<file path="src/rtl/gate_sensor_sequencer.sv">
// gate_sensor_sequencer
//   Front end of the garage occupancy counter. Two IR beams at the gate
//   (A = outer/street side, B = inner/garage side) are synchronised and
//   debounced. An FSM then turns the beam sequence into one-cycle car_in /
//   car_out pulses that feed the BCD occupancy counter's up/down inputs.
//   Entries are refused with a deny pulse while the garage is full. The FSM
//   also drives the gate and reports its own state.
//
//   state | meaning
//   ------+---------------------------------------------------------
//   IDLE  | both beams clear, no car in the gate
//   EN1   | entering: A blocked only
//   EN2   | entering: A and B blocked
//   EN3   | entering: B blocked only
//   EX1   | leaving:  B blocked only
//   EX2   | leaving:  A and B blocked
//   EX3   | leaving:  A blocked only
//   CLR   | abandoned or refused sequence, waiting for both beams to clear
//
// Ports
//   clk        system clock
//   reset      synchronous, active-low reset
//   sens_a     raw outer beam, 1 = blocked, asynchronous
//   sens_b     raw inner beam, 1 = blocked, asynchronous
//   full       occupancy counter at capacity
//   empty      occupancy counter at zero
//   car_in     one-cycle pulse, one entry completed
//   car_out    one-cycle pulse, one exit completed
//   deny       one-cycle pulse, entry refused (garage full)
//   gate_open  gate actuator, 1 = open (EN1..EX3)
//   busy       1 whenever state != IDLE
//   state      current FSM state code
module gate_sensor_sequencer #(
    parameter int DB_CYCLES = 4,
    parameter int TIMEOUT   = 1000,
    parameter int TMR_W     = 10
) (
    input  logic       clk,
    input  logic       reset,
    input  logic       sens_a,
    input  logic       sens_b,
    input  logic       full,
    input  logic       empty,
    output logic       car_in,
    output logic       car_out,
    output logic       deny,
    output logic       gate_open,
    output logic       busy,
    output logic [2:0] state
);

    localparam int DB_W = $clog2(DB_CYCLES + 1);

    typedef enum logic [2:0] {
        S_IDLE = 3'd0,
        S_EN1  = 3'd1,
        S_EN2  = 3'd2,
        S_EN3  = 3'd3,
        S_EX1  = 3'd4,
        S_EX2  = 3'd5,
        S_EX3  = 3'd6,
        S_CLR  = 3'd7
    } state_t;

    // Beam vectors: bit 1 = beam A, bit 0 = beam B.
    logic [1:0]      sync1_q, sync1_d;
    logic [1:0]      sync2_q, sync2_d;
    logic [1:0]      db_q, db_d;
    logic [DB_W-1:0] db_cnt_q [2];
    logic [DB_W-1:0] db_cnt_d [2];

    state_t          state_q, state_d;
    logic [TMR_W-1:0] tmr_q, tmr_d;
    logic            car_in_q, car_in_d;
    logic            car_out_q, car_out_d;
    logic            deny_q, deny_d;
    logic            gate_open_q, gate_open_d;
    logic            busy_q, busy_d;

    logic            a, b;
    logic            in_seq;

    // Debounce: the count runs only while the synced sample disagrees with
    // the debounced value; the flip happens on the edge that would make the
    // count reach DB_CYCLES.
    always_comb begin
        sync1_d = {sens_a, sens_b};
        sync2_d = sync1_q;
        db_d    = db_q;
        for (int i = 0; i < 2; i++) begin
            db_cnt_d[i] = '0;
            if (sync2_q[i] != db_q[i]) begin
                if (db_cnt_q[i] == DB_W'(DB_CYCLES - 1)) begin
                    db_d[i] = sync2_q[i];
                end else begin
                    db_cnt_d[i] = db_cnt_q[i] + DB_W'(1);
                end
            end
        end
    end

    assign a      = db_q[1];
    assign b      = db_q[0];
    assign in_seq = (state_q != S_IDLE) && (state_q != S_CLR);

    always_comb begin
        state_d   = state_q;
        car_in_d  = 1'b0;
        car_out_d = 1'b0;
        deny_d    = 1'b0;

        case (state_q)
            S_IDLE: begin
                if (a && !b) begin
                    if (full) begin
                        state_d = S_CLR;
                        deny_d  = 1'b1;
                    end else begin
                        state_d = S_EN1;
                    end
                end else if (!a && b) begin
                    state_d = S_EX1;
                end else if (a && b) begin
                    state_d = S_CLR;
                end
            end
            S_EN1: begin
                if (a && b)        state_d = S_EN2;
                else if (!a && !b) state_d = S_IDLE;
                else if (!a && b)  state_d = S_CLR;
            end
            S_EN2: begin
                if (!a && b)       state_d = S_EN3;
                else if (a && !b)  state_d = S_EN1;
                else if (!a && !b) state_d = S_CLR;
            end
            S_EN3: begin
                if (!a && !b) begin
                    state_d = S_IDLE;
                    // Capacity can be reached while this car was in the gate.
                    if (full) deny_d   = 1'b1;
                    else      car_in_d = 1'b1;
                end else if (a && b) begin
                    state_d = S_EN2;
                end else if (a && !b) begin
                    // Both beams changed at once: not a plausible car.
                    state_d = S_CLR;
                end
            end
            S_EX1: begin
                if (a && b)        state_d = S_EX2;
                else if (!a && !b) state_d = S_IDLE;
                else if (a && !b)  state_d = S_CLR;
            end
            S_EX2: begin
                if (a && !b)       state_d = S_EX3;
                else if (!a && b)  state_d = S_EX1;
                else if (!a && !b) state_d = S_CLR;
            end
            S_EX3: begin
                if (!a && !b) begin
                    state_d = S_IDLE;
                    // An exit reported at zero would underflow the counter.
                    car_out_d = !empty;
                end else if (a && b) begin
                    state_d = S_EX2;
                end else if (!a && b) begin
                    state_d = S_CLR;
                end
            end
            S_CLR: begin
                if (!a && !b) state_d = S_IDLE;
            end
            default: state_d = S_IDLE;
        endcase

        // A beam transition always wins over the stall abort.
        tmr_d = '0;
        if (in_seq && (state_d == state_q)) begin
            if (tmr_q == TMR_W'(TIMEOUT - 1)) begin
                state_d = S_CLR;
            end else begin
                tmr_d = tmr_q + TMR_W'(1);
            end
        end

        gate_open_d = (state_d != S_IDLE) && (state_d != S_CLR);
        busy_d      = (state_d != S_IDLE);
    end

    always_ff @(posedge clk) begin
        if (!reset) begin
            sync1_q     <= '0;
            sync2_q     <= '0;
            db_q        <= '0;
            db_cnt_q[0] <= '0;
            db_cnt_q[1] <= '0;
            state_q     <= S_IDLE;
            tmr_q       <= '0;
            car_in_q    <= 1'b0;
            car_out_q   <= 1'b0;
            deny_q      <= 1'b0;
            gate_open_q <= 1'b0;
            busy_q      <= 1'b0;
        end else begin
            sync1_q     <= sync1_d;
            sync2_q     <= sync2_d;
            db_q        <= db_d;
            db_cnt_q[0] <= db_cnt_d[0];
            db_cnt_q[1] <= db_cnt_d[1];
            state_q     <= state_d;
            tmr_q       <= tmr_d;
            car_in_q    <= car_in_d;
            car_out_q   <= car_out_d;
            deny_q      <= deny_d;
            gate_open_q <= gate_open_d;
            busy_q      <= busy_d;
        end
    end

    assign car_in    = car_in_q;
    assign car_out   = car_out_q;
    assign deny      = deny_q;
    assign gate_open = gate_open_q;
    assign busy      = busy_q;
    assign state     = state_q;

endmodule

</file>
<file path="config.mk">
export PLATFORM = asap7
export DESIGN_NAME = gate_sensor_sequencer
export DESIGN_NICKNAME = d
export VERILOG_FILES = /design/src/rtl/gate_sensor_sequencer.sv
export SDC_FILE = /design/constraint.sdc
export NUM_CORES = 1
export LEC_CHECK = 0
export CELL_PAD_IN_SITES_DETAIL_PLACEMENT = 1
export CELL_PAD_IN_SITES_GLOBAL_PLACEMENT = 1
export CORE_MARGIN = 1.2
export CORE_UTILIZATION = 30
export CORNER = BC
export CTS_CLUSTER_DIAMETER = 20
export DETAILED_ROUTE_END_ITERATION = 12
export DONT_BUFFER_PORTS = 1
export GPL_TIMING_DRIVEN = 0
export HOLD_SLACK_MARGIN = 6.0
export MAX_ROUTING_LAYER = M5
export PLACE_DENSITY_LB_ADDON = 0.12
export SETUP_SLACK_MARGIN = 15.0
export SLEW_MARGIN = 20
export SYNTH_ARGS = -nofsm -noshare
export SYNTH_HDL_FRONTEND = slang
export SYNTH_SLANG_ARGS = --single-unit
export TNS_END_PERCENT = 5
</file>
<file path="constraint.sdc">
# times in ps, capacitances in fF
create_clock -name clk -period 180 [get_ports clk]
set_input_delay 36 -clock clk [delete_from_list [all_inputs] [get_ports clk]]
set_output_delay 36 -clock clk [all_outputs]
set_load 2 [all_outputs]
</file>
======== Word level (Yosys, flattened, before mapping) ========
Memory sizes are Yosys's and may differ from the RTL's.
Index checks and enable logic that the tools add are counted.
storage, ports and cells
  ROM bits ................................ 0
  output and inout port bits .............. 8
  word-level logic and storage cells ...... 88
  register bits after elaboration ......... 24
  bits in writable memories ............... 6
  bits of input ports ..................... 6
  bits in latches ......................... 0
  memories kept ........................... 1
memory list
  name      depth  width  read ports  clocked after Yosys merged registers in  wr ports  RTL line  RTL
  db_cnt_q  2      3      2           0                                        2         69        logic [DB_W-1:0] db_cnt_q [2];
cells by class
  order comparisons ....................... 0
  mux-type cells .......................... 36
  multiply operators ...................... 0
  divide/modulo/power cells ............... 0
  eq/ne operators ......................... 15
  reductions and logical operators ........ 18
  bitwise gates (word level) .............. 4
  add/subtract/negate cells ............... 3
  shift operators ......................... 0
operator list
  operator                                       count
  two-way mux 3 bit                              28
  case mux 3 bit (8 select lines)                1
  == test 3 x 2 -> 1 bit, second input constant  4
  == test 3 bit, second input constant           4
  adder 10 x 1 -> 10 bit, second input constant  1
  == test 10 bit, second input constant          1
  logical AND 1 bit                              7
  adder 3 x 1 -> 3 bit, second input constant    2
  two-way mux 1 bit                              6
  inequality test 3 bit, second input constant   2
  AND reduction 3 bit                            2
  nonzero test 3 bit                             2
  AND reduction 2 bit                            2
  == test 3 x 1 -> 1 bit, second input constant  1
  == test 3 bit                                  1
  logical NOT 1 bit                              3
  logical NOT 3 bit                              1
  OR reduction 3 bit                             1
  inequality test 1 bit                          2
  inverter 1 bit                                 2
  OR 1 bit                                       2
  case mux 1 bit (2 select lines)                1

======== Longest topological paths before layout ========
Gate-level depths: netlist of the first run.
  word-level depth ........................ 11
  depth in mapped cells ................... 8
  gate-level depth less buffers ........... 6

======== Worst setup path after synthesis of the first run ========
OpenSTA, ideal clock, no wires.
  path type ............................... reg2reg
  start point ............................. reg tmr_q[0]
  end point ............................... reg tmr_q[8]
  arrival ................................. 177.7 ps
  stages on the path, launching flop included .. 7
  clock period less this slack ............ 192.8 ps
  path buffers ............................ 0
  setup time .............................. 15.2 ps
  data required time ...................... 164.8 ps
  slack ................................... -12.8 ps
  path through ............................ DFFHQNx1 -> OR3x2 -> OR2x2 -> OR3x1 -> OR3x1 -> NAND2x1 -> OA211x2
on the way
  word-level cells in the longest chain between the ends .. 2
  elaborated cells on any way between the ends .. 3
  classes of those cells .................. add/sub (1); eq/ne (1); reduce/logical (1)
RTL lines
  what                                                            RTL line  RTL
  start: declaration                                              73        logic [TMR_W-1:0] tmr_q, tmr_d;
  start signal: assignment                                        212       tmr_q <= tmr_d;
  branches (longest 2 deep; another with adder 10 x 1 -> 10 bit)  -
Parallel ways; which one is timed is not known.
A chain may end at the register's enable or synchronous reset.

======== Worst setup path after layout of the first run ========
  start point ............................. reg state_q[2] (netlist: state[2])
  end point ............................... reg gate_open_q (netlist: gate_open)
on the way
  word-level cells in the longest chain between the ends .. 9
  elaborated cells on any way between the ends .. 38
  classes of those cells .................. eq/ne (10); mux (22); reduce/logical (6)
RTL lines
  what                                                         RTL line  RTL
  start: declaration                                           72        state_t state_q, state_d;
  start signal: assignment                                     211       state_q <= state_d;
  two-way mux 3 bit (on tied branches)                         -
  two-way mux 3 bit, or another cell as far along              165       end else if (a && b) begin
  two-way mux 3 bit, or another cell as far along              161       if (!a && !b) begin
  case mux 3 bit (8 select lines)                              112       case (state_q)
  == test 3 bit                                                179       if (in_seq && (state_d == state_q)) begin
  logical AND 1 bit                                            179
  two-way mux 3 bit (*)                                        179
  inequality test 3 bit or nonzero test 3 bit (tied branches)  187       gate_open_d = (state_d != S_IDLE) && (state_d != S_CLR);
  logical AND 1 bit (*)                                        187
  end signal: assignment                                       216       gate_open_q <= gate_open_d;
  end: declaration                                             77        logic gate_open_q, gate_open_d;
Every way passes the cells marked *; elsewhere a longest branch is shown, timed or not.

==> results.yml, run 1 <==
final_layout:
  final_util: 0.389
  drive_above_1_share: 0.518
  multiInputGateArea_um2: 11.1
  area_growth_pct: 23.0
  nNetsFinal: 196
  diodes: 0
  final.fill_count: 415
  design_area_um2: 26.6
  regArea_um2: 8.78
  stdcell_count: 251
setup_path:
  startpoint_type: "flip-flop"
  cp_slowest_cell: "DFFHQNx1"
  critPathBufInv: 1
  crit_path_cell_trace: "BUFx6f, AND2x2, OA211x2, OR4x1, NAND3x1, AND4x1"
  crit_path_end_kind: "flip-flop"
  crit_type: "reg2reg"
  max_stage_delay_ps: 48
  crit_family: "simple AND/OR/NAND/NOR gates"
  path_max_fanout: 8
  critical_path_required_ps: 209
  critPathArrivalTime_ps: 218
logic_synthesis:
  post-synth-top-area-fraction: 0.405
  ys_ff_latch: 30
  yosys.area.top_type: "DFFHQNx1"
  synth.area.top_cells: "DFFHQNx1 41%, NAND2x1 5.7%, AND2x2 4.9%"
  synth_warnings: 1
  synth_area_um2: 21.6
  syn-num-nets: 166
  synthDistinctLibCells: 30
  netlist_instances: 160
  yosysSeqAreaShare: 0.405
  syn_avg_cell_area_um2: 0.135
  async_flop_share: 0
  synth_top_flop_cell: "DFFHQNx1"
run_status:
  violations: "negative setup slack"
  status: "finished with violations"
clock_network:
  clockBufferDepth: 2
  htreeDepth: 2
  cts_made_buffers: 5
  cts_tree: "done"
  cts_num_sinks: 30
  clk_pin_slew_ps: 22
  root_buffer: "BUFx2"
  clock_latency_ps: 37
route:
  drc: 0
  viasPerCell: 5.61
  wl_um: 397
  detail-route-antenna-nets: 0
  drtIter0Drc: 30
  drt-pass1-iter-count: 3
  via_count: 1408
  wire_per_inst_um: 1.58
power:
  cellLeakagePower_nw: 20.3
  ir_drop_v: 0.00316
  finalPower_mw: 0.449
  powerDensity_mw_per_mm2: 16900
global_routing:
  grt_use_total: 0.0562
  grt_pass1_vias: 1481
  grt_pass1_wl_um: 669
  grt_overflow: 0
  grt_start_max_net_pins: 11
timing:
  slew-limit-headroom: 0.903
  max_slew.worst_pin.slew_ps: 31.2
  fin_crit_ps: 188
  hold_violations: 0
  worst_slack_ps: -8.21
  final-max-slew-violation-count: 0
  timing.final.crit_share: 1.05
  clock.fmax_ghz: 5.31
  tns_ps: -45.6
  setup_violations: 12
  grt_setup_unrepaired: "yes"
  fin_skew_ps: 2.79
job:
  drv_cap: 0
floorplan:
  rows: 30
  fp.dieArea_um2: 118
  start_util: 0.316
  ioPinCount: 14
  fp.dieH_um: 10.9
  die_w_um: 10.9
  core_area_um2: 68.2
placement:
  place_area_um2: 23.3
  place_congestion: 0.555
  dpl.hpwl_um: 273
  io_buffer_count: 0
  placed_cells: 220
min_path:
  hp-class: "in2reg"
==> through the flow <==
step | hold WS, ps | setup slack (ps)
4_1_cts | 7.11 | -6.71
3_3_place_gp | 36.6 | -16.3
3_5_place_dp | 36.7 | -19.2
2_1_floorplan | 36.1 | -10.9
6_report | 7.73 | -8.21
5_1_grt | 6.28 | -12.6
==> metal layers <==
metal  wire length (µm)  GRT usage
M3                  189     0.0868
M6                    0          -
M2                  168     0.0881
M4                   20     0.0173
M7                    0          -
M5                   18     0.0182
==> report_power, final <==
| group | switching (mW) | internal, mW |
|---|---|---|
| Sequential | 0.00133 | 0.251 |
| Clock | 0.0889 | 0.0950 |
| Combinational | 0.00567 | 0.00714 |
| Total | 0.0959 | 0.353 |
==> final cells by class <==
class,instances,share of cell area
buffer,8,0.0384
clock buffer,8,0.0297
inverter,19,0.0368
multi-input combinational,103,0.418
sequential,30,0.331
tap,60,0.0659
timing repair buffer,23,0.0802
==> cell families (layout without fill, tap and decap cells) <==
kind of cell    Yosys count  count (layout)  synth area share
compound gates           25              25             0.128
xor+xnor                  7               7            0.0520
buf+inv                  27              58            0.0885
flops                    30              30             0.405
simple gates             71              71             0.326
==> worst paths after layout <==
path,startpoint,slack (ps),depth (start not counted),to
hold / removal,full,8,2,deny
setup / recovery,state[2],-8,6,gate_open
setup reg to reg,state[2],-8,6,gate_open
hold reg to reg,db_cnt_q[0][2],42,2,db_cnt_q[0][2]
==> registers in the layout (all words and copies together), names as in the netlist <==
name and count:
gate_open 1, sync1_q 2, db_cnt_q 6, busy 1, car_in 1, tmr_q 10, car_out 1, deny 1
db_q 2, sync2_q 2, state 3
==> timing repair <==
item,4_1_cts,5_1_grt
gates resized for setup,11,4
gates cloned,1,0
hold endpoints to repair,5,2
hold buffers,4,2
setup buffers,15,1
endpoints found under the setup margin,15,15
pin swaps,7,5
==> cell usage after synthesis, types with 4 or more instances <==
cell type and number:
OA21x2 8, AND3x2 5, OAI21x1 6, OR2x2 5, AND3x1 11, NAND2x1 14
INVx1 15, BUFx6f 5, OR3x1 7, AND2x2 12, DFFHQNx1 30, AND4x1 4
OA211x2 5, XOR2x2 6
==> cell usage in the layout, fill, tap and decap left out, types with 4 or more instances in the layout <==
cell      count
OA21x2        8
DFFHQNx1     28
AND3x2        4
OR3x1         6
AND4x1        4
OR2x2         5
OA211x2       5
AND3x1       11
INVx1        14
AND3x4        4
NAND2x1      14
BUFx6f        9
AND2x2       11
XOR2x2        6
OAI21x1       6
BUFx3        13
BUFx2        14
Power figures use the tool's default switching activity.
==> inputs of run 2 (changes only) <==
--- a/config.mk
+++ b/config.mk
@@ -8,7 +8,7 @@
 export CELL_PAD_IN_SITES_DETAIL_PLACEMENT = 1
 export CELL_PAD_IN_SITES_GLOBAL_PLACEMENT = 1
 export CORE_MARGIN = 1.2
-export CORE_UTILIZATION = 30
+export CORE_UTILIZATION = 45
 export CORNER = BC
 export CTS_CLUSTER_DIAMETER = 20
 export DETAILED_ROUTE_END_ITERATION = 12
==> results.yml, run 2 (synthesis results as in run 1) <==
route:
  drc: 0
  via_count: 1369
  detail-route-antenna-nets: 0
  wl_um: 372
  wire_per_inst_um: 1.59
  drtIter0Drc: 8
  viasPerCell: 5.85
  drt-pass1-iter-count: 3
global_routing:
  top_usage_layer: "M3"
  grt_pass1_wl_um: 643
  grt_pass1_vias: 1462
  grt_use_total: 0.0741
  grt_start_max_net_pins: 11
  use_m3: 0.119
  grtUsagem2: 0.116
  use_m4: 0.0238
  grt_overflow: 0
setup_path:
  crit_top_cell: "BUFx6f"
  r2r_end: "gate_open"
  max_stage_delay_ps: 40
  worstSetupEndpoint: "gate_open"
  crit_type: "reg2reg"
  ff2ff_path_depth: 8
  cp-startpoint: "state[0]"
  critical_path_required_ps: 209
  critPathArrivalTime_ps: 216
  cp_slowest_cell: "DFFHQNx1"
  timing.rr.start: "state[0]"
  crit_path_cell_trace: "BUFx6f, BUFx6f, BUFx6f, AO21x1, OA21x2, AO221x1, NAND3x1, AND4x1"
  startpoint_type: "flip-flop"
  r2r_slack_ps: -7
  crit_path_end_kind: "flip-flop"
  path_max_fanout: 5
power:
  powerDensity_mw_per_mm2: 17300
  seq_power_share: 0.566
  cellLeakagePower_nw: 19.5
  power_switching_mw: 0.0933
  clock_power_share: 0.407
  intPower_mw: 0.353
  finalPower_mw: 0.446
  p_comb_frac: 0.027
  ir_drop_v: 0.00416
  switching_share: 0.209
floorplan:
  fp.dieH_um: 9.32
  core_area_um2: 46.3
  die_w_um: 9.32
  ioPinCount: 14
  start_util: 0.466
  rows: 25
  fp.dieArea_um2: 86.9
final_layout:
  drive_above_1_share: 0.500
  final_common_cell: "DFFHQNx1"
  design_area_um2: 25.7
  area_growth_pct: 19.2
  largest_reg_flops: 10
  nNetsFinal: 189
  final_cell_mix: "28 x DFFHQNx1, 14 x INVx1, 14 x NAND2x1, 13 x BUFx2"
  final.fill_count: 316
  largest-register: "tmr_q"
  diodes: 0
clock_network:
  cts_made_buffers: 5
  cts_tree: "done"
  cts_num_sinks: 30
  clock_latency_ps: 36
  root_buffer: "BUFx2"
  clockBufferDepth: 2
  clk_pin_slew_ps: 21
  htreeDepth: 2
placement:
  place_congestion: 0.520
  pre_cts_ws_ps: -18.4
  io_buffer_count: 0
  dpl.hpwl_um: 261
  place_area_um2: 23.0
timing:
  grt_setup_unrepaired: "yes"
  max_slew.worst_pin.slew_ps: 37.4
  clock.fmax_ghz: 5.35
  worst_slack_ps: -6.77
  final-max-slew-violation-count: 0
  fin_crit_ps: 187
  setup_violations: 10
  timing.final.crit_share: 1.04
  fin_skew_ps: 2.63
  hold_violations: 0
  slew-limit-headroom: 0.883
min_path:
  hp-class: "in2reg"
run_status:
  status: "finished with violations"
  violations: "negative setup slack"
job:
  drv_cap: 0
-- run 2: repair_timing --
action,in CTS,in global routing
cloned,2,0
hold buffers,4,0
pin swaps,11,4
setup endpoints to repair,15,15
gates resized for setup,19,1
setup buffers,9,1
endpoints found under the hold margin,5,0
-- run 2: worst min path at each step --
stage / cells after the start / startpoint / endpoint
2_1_floorplan: 1 / full / deny
3_3_place_gp: 1 / full / deny
3_5_place_dp: 1 / full / deny
4_1_cts: 2 / sens_b / sync1_q[0]
5_1_grt: 3 / reset / car_out
6_report: 2 / sens_b / sync1_q[0]
-- run 2: through the flow --
stage                     hold WS [ps]  cells  TNS (ps)  utilization
after detailed placement          37.0    210      -160        0.498
after CTS                         7.78    233     -22.7        0.553
after global placement            36.5    210      -144        0.498
after global routing              6.13    234      -115        0.556
after floorplan                   36.1    160     -65.8            -
final                             8.94    234     -38.8        0.556
-- run 2: per-layer routing --
layer  vias to the layer above  wire length (µm)
M7                           -                 0
M6                           0                 0
M5                           0                10
M4                          10                19
M3                          34               184
M2                         740               158
M1                         585                 -
-- run 2: critical path, delay by kind of cell (launching register included) --
family / cells / cell delay, ps
AND/OR/NAND/NOR: 2 / 36
AO/OA/AOI/OAI: 3 / 59
buffers and inverters: 3 / 42
flip-flops: 1 / 40
-- run 2: final cells by class --
type | count | area [µm²] | area share
Multi-Input combinational cell | 103 | 11.1 | 0.432
Tap cell | 50 | 1.46 | 0.0567
Inverter | 19 | 1.01 | 0.0391
Sequential cell | 30 | 8.78 | 0.341
Timing Repair Buffer | 16 | 1.56 | 0.0607
Buffer | 8 | 1.02 | 0.0397
Clock buffer | 8 | 0.787 | 0.0306
-- run 2: power groups by stage --
stage | clock network, mW | logic [mW] | registers, mW
2_1_floorplan | 0 | 0.00880 | 0.263
3_3_place_gp | 0 | 0.00963 | 0.263
3_5_place_dp | 0 | 0.00988 | 0.263
4_1_cts | 0.185 | 0.0120 | 0.253
5_1_grt | 0.194 | 0.0126 | 0.253
6_report | 0.181 | 0.0119 | 0.253
==> inputs of run 3 (changes only) <==
--- a/config.mk
+++ b/config.mk
@@ -8,7 +8,7 @@
 export CELL_PAD_IN_SITES_DETAIL_PLACEMENT = 1
 export CELL_PAD_IN_SITES_GLOBAL_PLACEMENT = 1
 export CORE_MARGIN = 1.2
-export CORE_UTILIZATION = 45
+export CORE_UTILIZATION = 44
 export CORNER = BC
 export CTS_CLUSTER_DIAMETER = 20
 export DETAILED_ROUTE_END_ITERATION = 12
==> results.yml, run 3 (synthesis results as in run 1) <==
floorplan:
  start_util: 0.462
  core_area_um2: 46.7
  ioPinCount: 14
  fp.dieH_um: 9.40
  fp.dieArea_um2: 88.4
  die_w_um: 9.40
  rows: 25
timing:
  setup_violations: 11
  clock.fmax_ghz: 5.31
  timing.final.crit_share: 1.05
  max_slew.worst_pin.slew_ps: 31.6
  fin_crit_ps: 188
  slew-limit-headroom: 0.901
  worst_slack_ps: -8.31
  final-max-slew-violation-count: 0
  grt_setup_unrepaired: "yes"
  tns_ps: -55.8
  hold_violations: 0
  fin_skew_ps: 3.71
route:
  wire_per_inst_um: 1.62
  wl_um: 388
  detail-route-antenna-nets: 0
  drtIter0Drc: 27
  m3_length_um: 197
  wl_m2_um: 156
  drt-pass1-iter-count: 3
  viasPerCell: 6.13
  drc: 0
  via_count: 1466
  dr_wl_m4_um: 22
setup_path:
  r2r_end: "tmr_q[8]"
  crit_type: "reg2reg"
  timing.rr.start: "state[2]"
  critical_path_required_ps: 218
  critPathArrivalTime_ps: 226
  ff2ff_path_depth: 8
  r2r_slack_ps: -8
  startpoint_type: "flip-flop"
  crit_path_end_kind: "flip-flop"
  path_max_fanout: 5
power:
  cellLeakagePower_nw: 20.4
  ir_drop_v: 0.00601
  intPower_mw: 0.419
  p_comb_frac: 0.024
  switching_share: 0.194
  power_switching_mw: 0.101
  clock_power_share: 0.491
  powerDensity_mw_per_mm2: 19700
  finalPower_mw: 0.520
  seq_power_share: 0.485
final_layout:
  final_cell_mix: "27 x DFFHQNx1, 14 x INVx1, 14 x NAND2x1, 13 x BUFx2, 12 x BUFx3"
  drive_above_1_share: 0.519
  largest_reg_flops: 10
  diodes: 0
  largest-register: "tmr_q"
  nNetsFinal: 194
  final_common_cell: "DFFHQNx1"
  area_growth_pct: 22.4
placement:
  place_congestion: 0.519
  pre_cts_ws_ps: -18.9
  dpl.hpwl_um: 259
  io_buffer_count: 0
min_path:
  hp-class: "in2reg"
  min_to: "deny"
  hold_start: "full"
  hold_depth: 2
clock_network:
  cts_made_buffers: 5
  root_buffer: "BUFx2"
  cts_tree: "done"
  clock_latency_ps: 37
  htreeDepth: 2
  clk_pin_slew_ps: 23
  cts_num_sinks: 30
  clockBufferDepth: 2
global_routing:
  use_m4: 0.0194
  top_usage_layer: "M3"
  grt_overflow: 0
  grtUsagem2: 0.115
  use_m3: 0.123
  grt_start_max_net_pins: 11
  grt_use_total: 0.0743
  grt_pass1_wl_um: 648
  grt_pass1_vias: 1473
run_status:
  violations: "negative setup slack"
  status: "finished with violations"
job:
  drv_cap: 0
-- run 3: changes by cell type in the layout (fill, tap and decap cells not counted) --
cell      before  now
INVx2          1    2
BUFx24         0    1
INVx3          2    1
DFFHQNx1      28   27
DFFHQNx2       2    3
BUFx6f        10    8
BUFx4f         1    2
BUFx3          7   12
-- run 3: power by group through the flow --
stage	logic [mW]	clock network, mW	registers (mW)
2_1_floorplan	0.00880	0	0.263
5_1_grt	0.0131	0.268	0.253
4_1_cts	0.0119	0.259	0.252
6_report	0.0124	0.255	0.252
3_5_place_dp	0.00975	0	0.263
3_3_place_gp	0.00965	0	0.263
-- run 3: cell type report --
class / instances / area, µm²
buffer: 8 / 1.02
clock buffer: 8 / 1.15
fill: 324 / 20.2
inverter: 19 / 0.991
multi-input combinational: 103 / 11.1
sequential: 30 / 8.79
tap: 50 / 1.46
timing repair buffer: 21 / 1.90
-- run 3: worst max-delay path: stages (launching register included) --
cell and delay (ps):
DFFHQNx2 52, BUFx6f 19, BUFx3 13, NAND3x1 12, OAI21x1 11, AO21x2 21, AND3x4 19, BUFx6f 14
OA211x2 26
-- run 3: what timing repair did --
action	in CTS	in global routing
setup buffers	9	5
pin swaps	8	5
gates resized for setup	11	4
cloned	2	0
endpoints found under the setup margin	15	15
endpoints found under the hold margin	5	1
hold buffers	4	1
-- run 3: worst max path at each step --
stage,from,endpoint,slack [ps]
floorplan,tmr_q[0],tmr_q[8],-11
global placement,tmr_q[0],tmr_q[8],-16
detailed placement,tmr_q[0],tmr_q[8],-19
CTS,state[2],tmr_q[2],-9
global route,state[2],tmr_q[2],-13
finish,state[2],tmr_q[8],-8
-- run 3: per-layer routing --
layer,vias to the layer above,share of wire
M7,-,0
M2,810,0.40
M1,595,-
M6,0,0
M3,48,0.51
M4,13,0.057
M5,0,0.031
-- run 3: metrics by stage --
stage / instances / cell area, µm² / utilization / hold slack (ps)
floorplan: 160 / 21.6 / - / 36.1
CTS: 233 / 25.9 / 0.554 / 6.41
global route: 239 / 26.4 / 0.566 / 6.50
global placement: 210 / 23.0 / 0.494 / 36.6
finish: 239 / 26.4 / 0.566 / 8.13
detailed placement: 210 / 23.0 / 0.494 / 36.6
